### config.mk
export PLATFORM = ihp-sg13g2
export DESIGN_NAME = mips_multicycle_ctrl
export DESIGN_NICKNAME = d
export VERILOG_FILES = /design/src/rtl/mips_ctrl_pkg.sv /design/src/rtl/mips_ctrl_decode.sv /design/src/rtl/mips_multicycle_ctrl.sv
export SDC_FILE = /design/constraint.sdc
export NUM_CORES = 1
export LEC_CHECK = 0
export BUFFER_PORTS_ARGS = -buffer_cell sg13g2_buf_4
export CAP_MARGIN = 20
export CORE_MARGIN = 20
export CORE_UTILIZATION = 54
export DETAILED_ROUTE_END_ITERATION = 8
export GPL_ROUTABILITY_DRIVEN = 0
export HOLD_SLACK_MARGIN = 0.08
export PLACE_DENSITY = 0.91
export SYNTH_ARGS = -nofsm -noshare
export SYNTH_HDL_FRONTEND = slang
export SYNTH_HIERARCHICAL = 1
export SYNTH_SLANG_ARGS = --single-unit
### constraint.sdc
create_clock -name clk -period 1.5 [get_ports clk]
set_input_delay 0.15 -clock clk [delete_from_list [all_inputs] [get_ports clk]]
set_output_delay 0.15 -clock clk [all_outputs]
set_load 0.03 [all_outputs]
### src/rtl/mips_ctrl_pkg.sv
// Shared types and encodings for the multicycle MIPS control unit.
// Imported by the control FSM and its opcode classifier.
package mips_ctrl_pkg;

  typedef enum logic [3:0] {
    S_IDLE      = 4'd0,
    S_FETCH     = 4'd1,
    S_DECODE    = 4'd2,
    S_MEM_ADDR  = 4'd3,
    S_MEM_READ  = 4'd4,
    S_MEM_WB    = 4'd5,
    S_MEM_WRITE = 4'd6,
    S_R_EXEC    = 4'd7,
    S_R_WB      = 4'd8,
    S_BRANCH    = 4'd9,
    S_JUMP      = 4'd10,
    S_I_EXEC    = 4'd11,
    S_I_WB      = 4'd12,
    S_HALT      = 4'd13
  } state_t;

  localparam logic [5:0] OP_RTYPE = 6'h00;
  localparam logic [5:0] OP_LW    = 6'h23;
  localparam logic [5:0] OP_SW    = 6'h2B;
  localparam logic [5:0] OP_BEQ   = 6'h04;
  localparam logic [5:0] OP_ADDI  = 6'h08;
  localparam logic [5:0] OP_J     = 6'h02;

  localparam logic [1:0] ALU_ADD   = 2'b00;
  localparam logic [1:0] ALU_SUB   = 2'b01;
  localparam logic [1:0] ALU_FUNCT = 2'b10;

  localparam logic [1:0] SRCB_REG    = 2'd0;
  localparam logic [1:0] SRCB_FOUR   = 2'd1;
  localparam logic [1:0] SRCB_IMM    = 2'd2;
  localparam logic [1:0] SRCB_IMM_SH = 2'd3;

  localparam logic [1:0] PC_ALU    = 2'd0;
  localparam logic [1:0] PC_ALUOUT = 2'd1;
  localparam logic [1:0] PC_JUMP   = 2'd2;

  typedef struct packed {
    logic       mem_req;
    logic       mem_we;
    logic       iord;
    logic       ir_we;
    logic       pc_we;
    logic [1:0] pc_src;
    logic       reg_we;
    logic       reg_dst;
    logic       mem_to_reg;
    logic       alu_src_a;
    logic [1:0] alu_src_b;
    logic [1:0] alu_op;
  } ctrl_t;

endpackage

### src/rtl/mips_ctrl_decode.sv
// Opcode classifier: picks the state that follows DECODE.
// Unknown opcodes route to HALT and are flagged illegal.
module mips_ctrl_decode
  import mips_ctrl_pkg::*;
#(
  parameter logic [5:0] HALT_OPCODE = 6'h3F
) (
  input  logic [5:0] opcode,
  output state_t     dec_state,
  output logic       dec_illegal
);

  always_comb begin
    dec_state   = S_HALT;
    dec_illegal = 1'b0;
    // The halt opcode wins even if it aliases a real instruction.
    if (opcode == HALT_OPCODE) begin
      dec_state = S_HALT;
    end else begin
      unique case (opcode)
        OP_RTYPE: dec_state = S_R_EXEC;
        OP_LW:    dec_state = S_MEM_ADDR;
        OP_SW:    dec_state = S_MEM_ADDR;
        OP_BEQ:   dec_state = S_BRANCH;
        OP_ADDI:  dec_state = S_I_EXEC;
        OP_J:     dec_state = S_JUMP;
        default: begin
          dec_state   = S_HALT;
          dec_illegal = 1'b1;
        end
      endcase
    end
  end

endmodule

### src/rtl/mips_multicycle_ctrl.sv
// Multicycle MIPS control FSM: sequences fetch through write-back
// over one shared memory port and counts retired instructions.
module mips_multicycle_ctrl
  import mips_ctrl_pkg::*;
#(
  parameter logic [5:0] HALT_OPCODE = 6'h3F,
  parameter int         CNT_W       = 32
) (
  input  logic             clk,
  input  logic             rst,
  input  logic [5:0]       opcode,
  input  logic             zero,
  input  logic             mem_ready,
  output logic             mem_req,
  output logic             mem_we,
  output logic             iord,
  output logic             ir_we,
  output logic             pc_we,
  output logic [1:0]       pc_src,
  output logic             reg_we,
  output logic             reg_dst,
  output logic             mem_to_reg,
  output logic             alu_src_a,
  output logic [1:0]       alu_src_b,
  output logic [1:0]       alu_op,
  output logic             halt,
  output logic             illegal,
  output logic [3:0]       state,
  output logic [CNT_W-1:0] retired
);

  localparam logic [CNT_W-1:0] CNT_ONE = {{(CNT_W-1){1'b0}}, 1'b1};

  state_t           state_q;
  state_t           state_d;
  state_t           dec_state;
  logic             dec_illegal;
  logic             ill_q;
  logic             retire;
  logic [CNT_W-1:0] cnt_q;
  ctrl_t            c;

  mips_ctrl_decode #(
    .HALT_OPCODE(HALT_OPCODE)
  ) u_decode (
    .opcode     (opcode),
    .dec_state  (dec_state),
    .dec_illegal(dec_illegal)
  );

  always_ff @(posedge clk or negedge rst) begin
    if (!rst) begin
      state_q <= S_IDLE;
    end else begin
      state_q <= state_d;
    end
  end

  always_ff @(posedge clk or negedge rst) begin
    if (!rst) begin
      ill_q <= 1'b0;
    end else if (state_q == S_DECODE) begin
      ill_q <= dec_illegal;
    end
  end

  // Saturating: the counter parks at all-ones instead of wrapping.
  always_ff @(posedge clk or negedge rst) begin
    if (!rst) begin
      cnt_q <= '0;
    end else if (retire && !(&cnt_q)) begin
      cnt_q <= cnt_q + CNT_ONE;
    end
  end

  always_comb begin
    state_d = state_q;
    retire  = 1'b0;
    unique case (state_q)
      S_IDLE:   state_d = S_FETCH;
      S_FETCH:  if (mem_ready) state_d = S_DECODE;
      S_DECODE: state_d = dec_state;
      S_MEM_ADDR: begin
        state_d = (opcode == OP_LW) ? S_MEM_READ : S_MEM_WRITE;
      end
      S_MEM_READ: if (mem_ready) state_d = S_MEM_WB;
      S_MEM_WRITE: begin
        if (mem_ready) begin
          state_d = S_FETCH;
          retire  = 1'b1;
        end
      end
      S_R_EXEC: state_d = S_R_WB;
      S_I_EXEC: state_d = S_I_WB;
      S_MEM_WB, S_R_WB, S_I_WB, S_BRANCH, S_JUMP: begin
        state_d = S_FETCH;
        retire  = 1'b1;
      end
      S_HALT:  state_d = S_HALT;
      default: state_d = S_IDLE;
    endcase
  end

  // Selects are pure state decode; only ir_we/pc_we see the inputs.
  always_comb begin
    c = '0;
    unique case (state_q)
      S_FETCH: begin
        c.mem_req   = 1'b1;
        c.alu_src_b = SRCB_FOUR;
        c.alu_op    = ALU_ADD;
        c.pc_src    = PC_ALU;
        c.ir_we     = mem_ready;
        c.pc_we     = mem_ready;
      end
      S_DECODE: begin
        c.alu_src_b = SRCB_IMM_SH;
        c.alu_op    = ALU_ADD;
      end
      S_MEM_ADDR, S_I_EXEC: begin
        c.alu_src_a = 1'b1;
        c.alu_src_b = SRCB_IMM;
        c.alu_op    = ALU_ADD;
      end
      S_MEM_READ: begin
        c.mem_req = 1'b1;
        c.iord    = 1'b1;
      end
      S_MEM_WRITE: begin
        c.mem_req = 1'b1;
        c.mem_we  = 1'b1;
        c.iord    = 1'b1;
      end
      S_MEM_WB: begin
        c.reg_we     = 1'b1;
        c.mem_to_reg = 1'b1;
      end
      S_R_EXEC: begin
        c.alu_src_a = 1'b1;
        c.alu_src_b = SRCB_REG;
        c.alu_op    = ALU_FUNCT;
      end
      S_R_WB: begin
        c.reg_we  = 1'b1;
        c.reg_dst = 1'b1;
      end
      S_I_WB: c.reg_we = 1'b1;
      S_BRANCH: begin
        c.alu_src_a = 1'b1;
        c.alu_src_b = SRCB_REG;
        c.alu_op    = ALU_SUB;
        c.pc_src    = PC_ALUOUT;
        c.pc_we     = zero;
      end
      S_JUMP: begin
        c.pc_we  = 1'b1;
        c.pc_src = PC_JUMP;
      end
      default: c = '0;
    endcase
  end

  assign mem_req    = c.mem_req;
  assign mem_we     = c.mem_we;
  assign iord       = c.iord;
  assign ir_we      = c.ir_we;
  assign pc_we      = c.pc_we;
  assign pc_src     = c.pc_src;
  assign reg_we     = c.reg_we;
  assign reg_dst    = c.reg_dst;
  assign mem_to_reg = c.mem_to_reg;
  assign alu_src_a  = c.alu_src_a;
  assign alu_src_b  = c.alu_src_b;
  assign alu_op     = c.alu_op;
  assign halt       = (state_q == S_HALT);
  assign illegal    = ill_q;
  assign state      = state_q;
  assign retired    = cnt_q;

endmodule

---- Yosys cells after proc, flatten, opt, wreduce, memory -nomap -nowiden ----
Cells that the tools add are included.
operators by class
  add/subtract/negate cells ............... 1
  $mul .................................... 0
  divide/modulo/power cells ............... 0
  magnitude comparators ................... 0
  equal/unequal tests ..................... 22
  shift operators ......................... 0
  multiplexer cells ....................... 21
  bitwise operators ....................... 0
  reduce and logical (&&, ||, !) cells .... 15
operators by type and width
  operator                                              count
  case mux 4 bit (5 select lines)                       2
  case mux 4 bit (9 select lines)                       1
  adder 32 x 1 -> 32 bit (second input constant)        1
  AND reduction 32 bit                                  1
  equality test 4 bit (second input constant)           6
  equality test 6 bit (second input constant)           3
  equality test 4 x 3 -> 1 bit (second input constant)  4
  2-to-1 mux 4 bit                                      4
  OR reduction 6 bit                                    2
  2-to-1 mux 1 bit                                      11
  case mux 3 bit (3 select lines)                       1
  equality test 4 x 2 -> 1 bit (second input constant)  2
  equality test 6 x 2 -> 1 bit (second input constant)  1
  equality test 6 x 3 -> 1 bit (second input constant)  1
  equality test 6 x 4 -> 1 bit (second input constant)  1
  zero test 6 bit                                       1
  != test 2 bit (second input constant)                 3
  OR reduction 2 bit                                    3
  OR reduction 3 bit                                    2
  OR reduction 5 bit                                    1
  equality test 4 x 1 -> 1 bit (second input constant)  1
  zero test 4 bit                                       1
  OR reduction 4 bit                                    1
  AND reduction 3 bit                                   1
  4 further kinds                                       4
word-level totals
  bits in registers ....................... 37
  latch bits .............................. 0
  RAM bits ................................ 0
  memory bits (read-only) ................. 0
  output and inout bits ................... 53
  logic and storage cells ................. 62
  memories kept ........................... 0

---- Logic depth before layout (Yosys ltp) ----
Gate-level depths: netlist of run 1.
  word-level depth ........................ 5
  mapped depth ............................ 7
  depth with buffers taken out ............ 6

---- By module ----
The synthesis of run 1 kept the hierarchy.
modules (own cells, without submodules)
  module                times used  cells each  area an instance (um2)
  mips_multicycle_ctrl  1           227         3719.4
  mips_ctrl_decode      1           20          206.8

---- Worst setup path after synthesis of run 1 ----
Ideal clock, no wire load.
  kind .................................... reg-to-reg
  from .................................... reg cnt_q[2], in the netlist retired[2]
  to ...................................... reg cnt_q[26], in the netlist retired[26]
  setup time .............................. 0.127 ns
  arrival time ............................ 1.366 ns
  required time ........................... 1.373 ns
  path slack .............................. 0.007 ns
  stages on the path, launching flop included .. 7
  buffers on the path ..................... 1
  path through ............................ dfrbpq_1 nand4_1 nor4_2 and4_1 buf_8 and4_1 xor2_1
between the ends
  cells in the longest elaborated chain, start to end .. 3
  elaborated cells between the ends (all ways) .. 4
  those cells by class .................... 1 x add/sub; 3 x reduce/logical
ends and longest elaborated chain
  item                                                            line                        RTL
  start: declaration                                              mips_multicycle_ctrl.sv:40  logic [CNT_W-1:0] cnt_q;
  start signal: assignment                                        mips_multicycle_ctrl.sv:72  cnt_q <= cnt_q + CNT_ONE;
  branches (longest 3 deep; another with adder 32 x 1 -> 32 bit)  -
Several ways; the timed one is not identified.
A chain may end at the register's enable or synchronous reset.

---- Final worst setup path of run 1 ----
  from .................................... reg cnt_q[15], in the netlist retired[15]
  to ...................................... reg cnt_q[26], in the netlist retired[26]
The elaborated chain is that of the path after synthesis.

==> parameters.txt, run 1 <==
Parameter                              Value

Layout
  Fraction of layout cells with a size suffix above 1    23.1%
  Post-layout util    75.0%
  Synthesis-to-finish area growth    28.8%
  Final net count    343
  Antenna diode count    0
  Fin cells    roughly 330
  Fill count    298

Run
  Max_cap viols    0

Place
  Half-perimeter wire length of the detailed placement result    6460 microns
  Count of port buffers added during placement    62
  Total instance count after detailed placement    320

Logic synthesis
  Distinct cells, synth    28
  Number of synthesized register bits    37
  Avg Cell Area, Syn    15.9 sq um
  Net count after synthesis    257
  Register area share after synthesis    between 40% and 50%
  Total number of yosys warnings    4
  Count of mapped cells out of synthesis    ~250
  Post-Syn Area    between 3000 and 4000 sq um

Timing
  Part of the cycle the worst path needs    93.4%
  Final TNS setup    0 ns
  Slew at the pin closest to its max-slew limit    0.253 ns
  Max-fanout violation count    0
  Fmax    between 700 and 800 MHz
  Worst slack on hold paths    0.132 ns
  Worst setup skew after layout    0.00223 ns
  Time the worst path needs with I/O delays and setup    1.40 ns
  Final Hold Fails    0
  Setup repair after global routing missed its margin    false
  Final setup violation count    0
  Slew HR    between 80% and 90%
  Max-slew violation count    0

Floorplanning
  Die Span Y    125 microns
  I/O pins    63
  X dimension of the die    125 microns
  Std-Cell Core Area    6740 sq um
  Site row count    21
  Effective utilization at floorplan    about three fifths
  DIE AREA    roughly 16000 sq um
  # Taps    0

CTS
  Clk pin slew, worst setup/hold paths    0.04 ns
  CTS Buf Count    9
  Maximum count of clock buffers along a single path    2
  Insertion delay to the later sink of the worst-skew pair    0.22 ns
  Post-cts sizing count    0
  Level count of the clock H-tree    3
  Hold-fix buffers, CTS    0
  CTS sink cnt    37
  TritonCTS clock tree    done
  Root buffer cell    buf_4

Setup path
  Critical Path Source Type    flip-flop
  Kind of capture point of the worst setup path    flip-flop
  Maximum net fanout on the critical path    7
  Arr. time, crit path    ~1.5 ns
  Category of the most critical setup path    flip-flop to flip-flop
  Required time at the endpoint of the critical path    1.60 ns

Global route
  Number of global-route vias before repair    just under 2000
  Pin count of the biggest net entering global routing    9
  Number of antenna violations at the first check in global routing    0
  Global-route wire length before repair    approximately 13000 microns
  Overall global routing resource usage    under 10%
  Grt total ovfl    0

Pwr
  Sequential share of power    50.6%
  Worst ir drop on vdd    5.17 mV
  Combinational power share    34.9%
  P per Cell Area    614 nW/um^2
  Switching Fraction    between 30 and 40%
  Leakage Power    0.143 uW
  Clock network power share    14.4%
  Cell internal pwr    roughly 2200 uW
  Net load switching power    roughly 950 uW
  Power Total    3100 uW

Detailed routing
  Final routed wire length divided by cell count    24.0 microns
  DRT Pass-1 Iters    4
  Number of DRC violations after detailed-routing iteration 0    64
  DR vias    2032
  Wire length after detailed routing    8000 microns
  Detailed-route vias per instance    6.08
  Number of nets still failing antenna checks after routing    0
  DRC viols    0

Run status
  Run status    finished, final reports clean

Hold path
  HP Class    primary input to asynchronous set/reset pin
-- cells in the final DEF, fill, tap and decap left out, drive strengths merged, types with 6 or more instances in the layout --
| cell | count |
|---|---|
| nand3 | 17 |
| dfrbpq | 37 |
| nand2b | 7 |
| nor2 | 19 |
| and4 | 6 |
| and2 | 8 |
| xnor2 | 26 |
| buf | 94 |
| nand4 | 17 |
| nor4 | 7 |
| nand2 | 19 |
| a21oi | 16 |
| o21ai | 12 |
| inv | 16 |
-- layout make-up --
| cell class | instances | area, sq um | share of cell area (%) |
|---|---|---|---|
| multi-input combinational | 187 | 1950 | 38.6 |
| sequential | 37 | 1810 | 35.8 |
| timing repair buffer | 85 | 1070 | 21.2 |
| clock buffer | 9 | 131 | 2.58 |
| inverter | 13 | 70.8 | 1.40 |
| clock inverter | 3 | 16.3 | 0.323 |
-- synthesized netlist by cell type, drive strengths merged --
library cell / count / area, sq um
a21o: 4 / 50.8
a21oi: 16 / 151
a22oi: 4 / 43.4
and2: 8 / 72.6
and3: 3 / 38.1
and4: 6 / 87.1
buf: 10 / 90.7
dfrbpq: 37 / 1810
inv: 13 / 70.8
mux2: 3 / 54.4
nand2: 19 / 138
nand2b: 7 / 63.5
nand3: 17 / 154
nand3b: 1 / 12.7
nand4: 17 / 185
nor2: 19 / 138
nor2b: 5 / 45.4
nor3: 4 / 36.3
nor4: 7 / 87.1
o21ai: 12 / 109
or2: 4 / 36.3
or4: 2 / 29.0
xnor2: 26 / 377
xor2: 3 / 43.5
-- metal layers --
metal	wire length [microns]	up-vias	GRT usage, %
Metal5	0	-	0
Metal4	282	0	0.240
Metal3	3210	57	10.5
Metal2	4510	902	19.1
Metal1	-	1073	-
-- registers in the layout (all words and copies together) (netlist names) --
signal and flops:
state 4, illegal 1, retired 32
-- power by group through the flow --
stage          Combinational (uW)  Sequential, uW  Clock (uW)
4_1_cts                      1090            1570         461
2_1_floorplan                 543            1670           0
3_5_place_dp                 1090            1580           0
6_report                     1080            1570         448
3_3_place_gp                 1070            1580           0
5_1_grt                      1170            1580         501
-- critical path, cell delays in order, from the launching register on --
cell,delay [ns]
dfrbpq_1,0.22
and4_1,0.24
and4_1,0.25
and4_1,0.26
and4_1,0.22
xor2_1,0.10
-- path summary, 6_finish.rpt --
| check | startpoint | end | slack, ns | cells after the start |
|---|---|---|---|---|
| max | retired[15] | retired[26] | 0.1 | 5 |
| min | rst | retired[6] | 0.13 | 1 |
| max reg2reg | retired[15] | retired[26] | 0.1 | 5 |
| min reg2reg | retired[31] | retired[31] | 0.30 | 2 |
| max in group asynchronous | rst | retired[22] | 0.91 | 3 |
| min in group clk | mem_ready | state[1] | 0.19 | 4 |
-- stage by stage --
stage	worst slack (ns)	area (sq um)
6_report	0.0984	5060
5_1_grt	0.0176	5060
4_1_cts	0.0541	5040
3_5_place_dp	0.0751	4890
3_3_place_gp	0.154	4890
2_1_floorplan	0.00700	3930
-- cell families after synthesis --
logic type / synth area share [%]
AND/OR/NAND/NOR: 28.6
flip-flops: 46.2
AO/OA/AOI/OAI: 9.01
XOR/XNOR: 10.7
buffers and inverters: 4.11
multiplexers: 1.39
-- timing repair --
action,CTS,global route
setup buffers,0,2
endpoints found under the setup margin,0,5
endpoints found under the hold margin,0,0
Power figures use the tool's default switching activity.
==> run 2, diff against run 1 <==
--- a/config.mk
+++ b/config.mk
@@ -8,11 +8,11 @@
 export BUFFER_PORTS_ARGS = -buffer_cell sg13g2_buf_4
 export CAP_MARGIN = 20
 export CORE_MARGIN = 20
-export CORE_UTILIZATION = 54
+export CORE_UTILIZATION = 49
 export DETAILED_ROUTE_END_ITERATION = 8
 export GPL_ROUTABILITY_DRIVEN = 0
-export HOLD_SLACK_MARGIN = 0.08
-export PLACE_DENSITY = 0.91
+export MAX_ROUTING_LAYER = Metal4
+export PLACE_DENSITY = 0.87
 export SYNTH_ARGS = -nofsm -noshare
 export SYNTH_HDL_FRONTEND = slang
 export SYNTH_HIERARCHICAL = 1
==> constraint.sdc (replaced) <==
create_clock -name clk -period 1.1 [get_ports clk]
set_input_delay 0.11 -clock clk [delete_from_list [all_inputs] [get_ports clk]]
set_output_delay 0.11 -clock clk [all_outputs]
set_load 0.03 [all_outputs]
==> parameters.txt, run 2 (same netlist as run 1, synthesis figures left out) <==
Parameter                              Value

Setup path
  Slowest cell delay on critical path    0.27 ns (about the same)
  Kind of capture point of the worst setup path    flip-flop
  Cells traversed along the worst timing path    nand4_1, buf_2, nor4_2, and4_2, buf_1, nand4_1, nor2b_1
  Required time at the endpoint of the critical path    1.21 ns (-0.39 ns)
  Maximum net fanout on the critical path    6 (-1)
  Buffer and inverter count on the worst path    2 (+2)
  Category of the most critical setup path    flip-flop to flip-flop
  Critical Path Source Type    flip-flop
  Arr. time, crit path    1.54 ns (+0.04 ns)
  Crit-path leading delay family    simple AND/OR/NAND/NOR gates
  Crit path top cell by count    nand4_1
  Slowest library cell on the worst path    and4_2

Floorplanning
  X dimension of the die    130 microns (+3.4%)
  Std-Cell Core Area    7420 sq um (+10%)
  DIE AREA    16800 sq um (+6.9%)
  Effective utilization at floorplan    52.9% (-5.3 points)
  # Taps    0 (unchanged)
  I/O pins    63 (unchanged)
  Die Span Y    130 microns (+3.4%)
  Site row count    22 (+4.8%)

Layout
  Commonest non-fill, non-tap cells in the layout    74 x buf_1, 62 x buf_4, 27 x dfrbpq_1
  Final net count    428 (+25%)
  Fraction of layout cells with a size suffix above 1    36.2% (+13 points)
  Synthesis-to-finish area growth    62.3%
  Number of flip-flops in the largest register    32 (unchanged)
  Commonest non-fill, non-tap cell in the layout    buf_1
  Antenna diode count    0 (unchanged)
  Finished Cell Area    6370 sq um (+26%)

Timing
  Slew HR    90.2% (+0.31 points)
  Final setup violation count    48 (+48)
  Setup slack after layout    -0.334 ns (-0.432 ns)
  Fmax    698 MHz (-2.2%)
  Setup repair after global routing missed its margin    true
  Part of the cycle the worst path needs    130% (+37 points)
  Final Hold Fails    0 (unchanged)
  Worst setup skew after layout    0.0110 ns (+0.00877 ns)
  Max-fanout violation count    0 (unchanged)
  Slew at the pin closest to its max-slew limit    0.245 ns (-0.00774 ns)
  Max-slew violation count    0 (unchanged)
  Time the worst path needs with I/O delays and setup    1.43 ns (+0.0321 ns)

CTS
  Maximum count of clock buffers along a single path    2 (unchanged)
  CTS sink cnt    37 (unchanged)
  TritonCTS clock tree    done
  Clk pin slew, worst setup/hold paths    0.05 ns (about the same)
  Level count of the clock H-tree    3 (unchanged)
  Hold-fix buffers, CTS    0 (unchanged)
  CTS Buf Count    9 (unchanged)
  Root buffer cell    buf_4
  Insertion delay to the later sink of the worst-skew pair    0.24 ns (+0.02 ns)

Detailed routing
  Number of DRC violations after detailed-routing iteration 0    257 (+300%)
  Number of nets still failing antenna checks after routing    0 (unchanged)
  Final routed wire length divided by cell count    33.5 microns (+40%)
  DRC viols    0 (unchanged)
  Detailed-route vias per instance    6.95 (+14%)
  Metal2 wire length    7090 microns (+57%)
  Length of routed Metal3 wiring    4770 microns (+49%)
  DRT Pass-1 Iters    5 (+1)
  Wire length after detailed routing    14200 microns (+77%)
  DR vias    2939 (+45%)
  Uppermost layer routed    Metal4
  Metal4 wirelength from detailed routing    2290 microns (+710%)

Global route
  Grt total ovfl    0 (unchanged)
  Number of global-route vias before repair    2390 (+20%)
  Overall global routing resource usage    12.4% (+5.2 points)
  Number of antenna violations at the first check in global routing    0 (unchanged)
  Global-route wire length before repair    16500 microns (+30%)
  Pin count of the biggest net entering global routing    9 (unchanged)

Pwr
  Worst ir drop on vdd    11.7 mV (+130%)
  Leakage Power    0.142 uW (-0.48%)
  P per Cell Area    859 nW/um^2 (+40%)

Place
  Cell area reported after detailed placement    5310 sq um (+8.5%)
  Count of port buffers added during placement    62 (unchanged)
  Setup WS pre-CTS    -0.166 ns (-0.241 ns)
  Half-perimeter wire length of the detailed placement result    7230 microns (+12%)

Run status
  Run status    finished with violations
  Violations in the final reports    setup timing

Run
  Max_cap viols    0 (unchanged)

Hold path
  HP Class    primary input to asynchronous set/reset pin
[run 2: cell count changes in the layout (fill, tap and decap cells not counted), sizes merged]
cell,before,now
buf,94,183
[run 2: repair_timing]
action,4_1_cts,5_1_grt
setup buffers,20,17
pin swaps,29,19
setup endpoints to repair,40,45
cloned,0,0
endpoints found under the hold margin,0,0
resized for setup,37,60
[run 2: cell type report]
cell class                 count  area, sq um
timing repair buffer         170         2190
multi-input combinational    187         2100
sequential                    37         1830
fill                         215         1050
clock buffer                  13          160
inverter                      13         81.6
clock inverter                 3         16.3
[run 2: where the power goes]
| part | internal [uW] | switching (uW) |
|---|---|---|
| Clock | 350 | 382 |
| Sequential | 2050 | 87.3 |
| Combinational | 1290 | 1310 |
[run 2: path summary, 6_finish.rpt]
| check | from | to | slack (ns) | cells after the start |
|---|---|---|---|---|
| max in group asynchronous | rst | retired[27] | 0.68 | 3 |
| min in group clk | opcode[4] | illegal | 0.21 | 4 |
| worst max register to register | retired[7] | retired[27] | -0.33 | 7 |
| worst max-delay path | retired[7] | retired[27] | -0.33 | 7 |
| worst min-delay path | rst | retired[20] | 0.08 | 1 |
| worst min register to register | illegal | illegal | 0.33 | 1 |
[run 2: metal layers]
layer	vias to the layer above	global-route usage (%)
Metal1	1252	-
Metal2	1383	26.0
Metal3	304	11.2
Metal4	0	0.548
Metal5	-	-
[run 2: through the flow]
step	util [%]	hold WS (ns)	instances	power [uW]	setup TNS [ns]
floorplan	-	0.207	247	3090	-5.66
global placement	71.5	0.317	372	3720	-2.54
detailed placement	71.5	0.318	372	3760	-3.60
CTS	78.4	0.0919	407	4580	-1.67
global route	85.9	0.0631	423	5640	-9.86
finish	85.9	0.0804	423	5470	-7.76
==> run 3, diff against run 2 <==
--- a/config.mk
+++ b/config.mk
@@ -5,6 +5,7 @@
 export SDC_FILE = /design/constraint.sdc
 export NUM_CORES = 1
 export LEC_CHECK = 0
+export ABC_AREA = 1
 export BUFFER_PORTS_ARGS = -buffer_cell sg13g2_buf_4
 export CAP_MARGIN = 20
 export CORE_MARGIN = 20
==> parameters.txt, run 3 <==
Parameter                              Value

Setup path
  Required time at the endpoint of the critical path    1.18 ns (-0.03 ns)
  Cells traversed along the worst timing path    nand2_2, nor3_2, nand4_1, nor3_2, nand4_1, nor3_2, nand4_1, nor3_2, nand4_1, nor3_2, nand2_2, nand2_2, nand2_2, buf_8, buf_16, o21ai_1
  Buffer and inverter count on the worst path    2 (unchanged)
  Category of the most critical setup path    flip-flop to flip-flop
  Maximum net fanout on the critical path    8 (+2)
  Slowest cell delay on critical path    0.20 ns (-0.07 ns)
  Arr. time, crit path    2.41 ns (+0.87 ns)
  Crit path top cell by count    nor3_2
  Kind of capture point of the worst setup path    flip-flop
  Slowest library cell on the worst path    dfrbpq_2
  Crit-path leading delay family    simple AND/OR/NAND/NOR gates
  Critical Path Source Type    flip-flop

Global route
  Number of global-route vias before repair    2793 (+17%)
  Number of antenna violations at the first check in global routing    0 (unchanged)
  Overall global routing resource usage    12.8% (+0.33 points)
  Global-route wire length before repair    17900 microns (+8.6%)
  Pin count of the biggest net entering global routing    9 (unchanged)
  Grt total ovfl    0 (unchanged)

Floorplanning
  Site row count    23 (+4.5%)
  # Taps    0 (unchanged)
  Std-Cell Core Area    8010 sq um (+7.9%)
  Effective utilization at floorplan    52.2% (-0.69 points)
  I/O pins    63 (unchanged)
  X dimension of the die    132 microns (+2.2%)
  DIE AREA    17500 sq um (+4.5%)
  Die Span Y    132 microns (+2.2%)

Detailed routing
  DR vias    3162 (+7.6%)
  Number of DRC violations after detailed-routing iteration 0    262 (+1.9%)
  DRT Pass-1 Iters    5 (unchanged)
  Wire length after detailed routing    14200 microns (+0.18%)
  Detailed-route vias per instance    6.02 (-13%)
  Final routed wire length divided by cell count    27.0 microns (-19%)
  Number of nets still failing antenna checks after routing    0 (unchanged)
  DRC viols    0 (unchanged)

Pwr
  Power Total    9000 uW (+65%)
  Leakage Power    0.150 uW (+5.4%)
  P per Cell Area    1300 nW/um^2 (+52%)
  Worst ir drop on vdd    17.4 mV (+48%)

Logic synthesis
  Net count after synthesis    310 (+21%)
  Area share of the largest cell type after synthesis    43.3% (-2.8 points)
  Post-Syn Area    4180 sq um (+6.5%)
  Ranking of synthesized cells by area    dfrbpq_1 43%, nand2_1 10%, xnor2_1 8.3%
  Avg Cell Area, Syn    13.9 sq um (-12%)
  Distinct cells, synth    23 (-18%)
  Count of mapped cells out of synthesis    300 (+21%)
  Register area share after synthesis    43.3% (-2.8 points)
  Total number of yosys warnings    4 (unchanged)
  Leading cell types by count after synthesis    60 x nand2_1, 50 x inv_1, 37 x dfrbpq_1
  Predominant post-synthesis flop cell    dfrbpq_1
  Area leader, netlist    dfrbpq_1
  Number of synthesized register bits    37 (unchanged)
  Count leader, synth    nand2_1

Timing
  Part of the cycle the worst path needs    211% (+81 points)
  Slew at the pin closest to its max-slew limit    0.278 ns (+0.0332 ns)
  Final setup violation count    43 (-10%)
  Max-slew violation count    0 (unchanged)
  Setup repair after global routing missed its margin    true
  Slew HR    88.9% (-1.3 points)
  Time the worst path needs with I/O delays and setup    2.33 ns (+0.893 ns)
  Final Hold Fails    0 (unchanged)
  Worst slack on hold paths    0.0864 ns (+0.00606 ns)
  Setup slack after layout    -1.23 ns (-0.893 ns)
  Fmax    430 MHz (-38%)
  Max-fanout violation count    0 (unchanged)
  Worst setup skew after layout    0.00858 ns (-0.00242 ns)

Run
  Max_cap viols    0 (unchanged)

Hold path
  HP Class    primary input to asynchronous set/reset pin

CTS
  TritonCTS clock tree    done
  Clk pin slew, worst setup/hold paths    0.05 ns (about the same)
  Level count of the clock H-tree    3 (unchanged)
  Maximum count of clock buffers along a single path    2 (unchanged)
  CTS sink cnt    37 (unchanged)
  Insertion delay to the later sink of the worst-skew pair    0.23 ns (about the same)
  Root buffer cell    buf_4
  CTS Buf Count    9 (unchanged)

Layout
  Antenna diode count    0 (unchanged)
  Synthesis-to-finish area growth    65.4%
  Number of flip-flops in the largest register    32 (unchanged)
  Commonest non-fill, non-tap cell in the layout    buf_1
  Commonest non-fill, non-tap cells in the layout    131 x buf_1, 60 x buf_4, 45 x inv_1
  Final net count    531 (+24%)
  Fill count    230 (+7.0%)
  Fraction of layout cells with a size suffix above 1    30.3% (-5.9 points)

Run status
  Run status    finished with violations
  Violations in the final reports    setup timing

Place
  Count of port buffers added during placement    62 (unchanged)
  Half-perimeter wire length of the detailed placement result    7860 microns (+8.7%)
[run 3: cell types whose count changed after synthesis, sizes merged, moves of 8 or more]
cell,previous run,this run
inv,13,50
a21oi,16,5
nand4,17,6
nor3,4,12
nor2,19,30
o21ai,12,31
nand2,19,64
[run 3: routing by layer]
layer   wire length [microns]  vias to the layer above  share of wire, %  global-route usage [%]
Metal4                   1910                        0                13                   0.377
Metal3                   4890                      287                34                    12.5
Metal5                      0                        -                 0                       -
Metal1                      -                     1432                 -                       -
Metal2                   7370                     1443                52                    25.5
[run 3: cells by family after synthesis]
family / synth area share [%]
flops: 43.3
buf+inv: 10.1
xor+xnor: 9.37
mux: 0.434
simple gates: 27.1
compound gates: 9.67
[run 3: path summary, 6_finish.rpt]
check                           startpoint     endpoint  slack [ns]  cells after the start
min in group clk                 mem_ready     state[0]        0.27                      4
worst max-delay path            retired[1]  retired[17]       -1.23                     16
max in group asynchronous              rst  retired[31]        0.67                      2
worst min register to register     illegal      illegal        0.33                      1
worst min-delay path                   rst  retired[15]        0.09                      1
worst max register to register  retired[1]  retired[17]       -1.23                     16
[run 3: metrics by stage]
stage / utilization (%) / setup TNS, ns / cells / cell area [sq um] / setup WS (ns)
final: 86.3 / -37.21 / 525 / 6920 / -1.23
after CTS: 78.8 / -30.01 / 509 / 6320 / -0.989
after global placement: 71.1 / -25.57 / 446 / 5700 / -0.835
after detailed placement: 71.1 / -30.30 / 446 / 5700 / -1.03
after global routing: 86.3 / -42.15 / 525 / 6920 / -1.34
after floorplan: - / -39.36 / 300 / 4240 / -1.27
[run 3: area by class of cell]
cell class | count | area [sq um] | share of cell area [%]
Clock inverter | 3 | 16.3 | 0.236
Multi-Input combinational cell | 206 | 2080 | 30.1
Sequential cell | 37 | 1830 | 26.4
Inverter | 50 | 290 | 4.20
Timing Repair Buffer | 217 | 2550 | 36.9
Clock buffer | 12 | 152 | 2.20
[run 3: where the power goes]
part / switching, uW / internal (uW) / total (uW)
combinational: 2740 / 2910 / 5650
sequential: 205 / 2450 / 2660
clock: 358 / 339 / 697
[run 3: repair_timing]
item	4_1_cts	5_1_grt
endpoints found under the setup margin	40	46
setup buffers	66	20
hold buffers	0	0
pin swaps	5	17
gates resized for setup	22	69
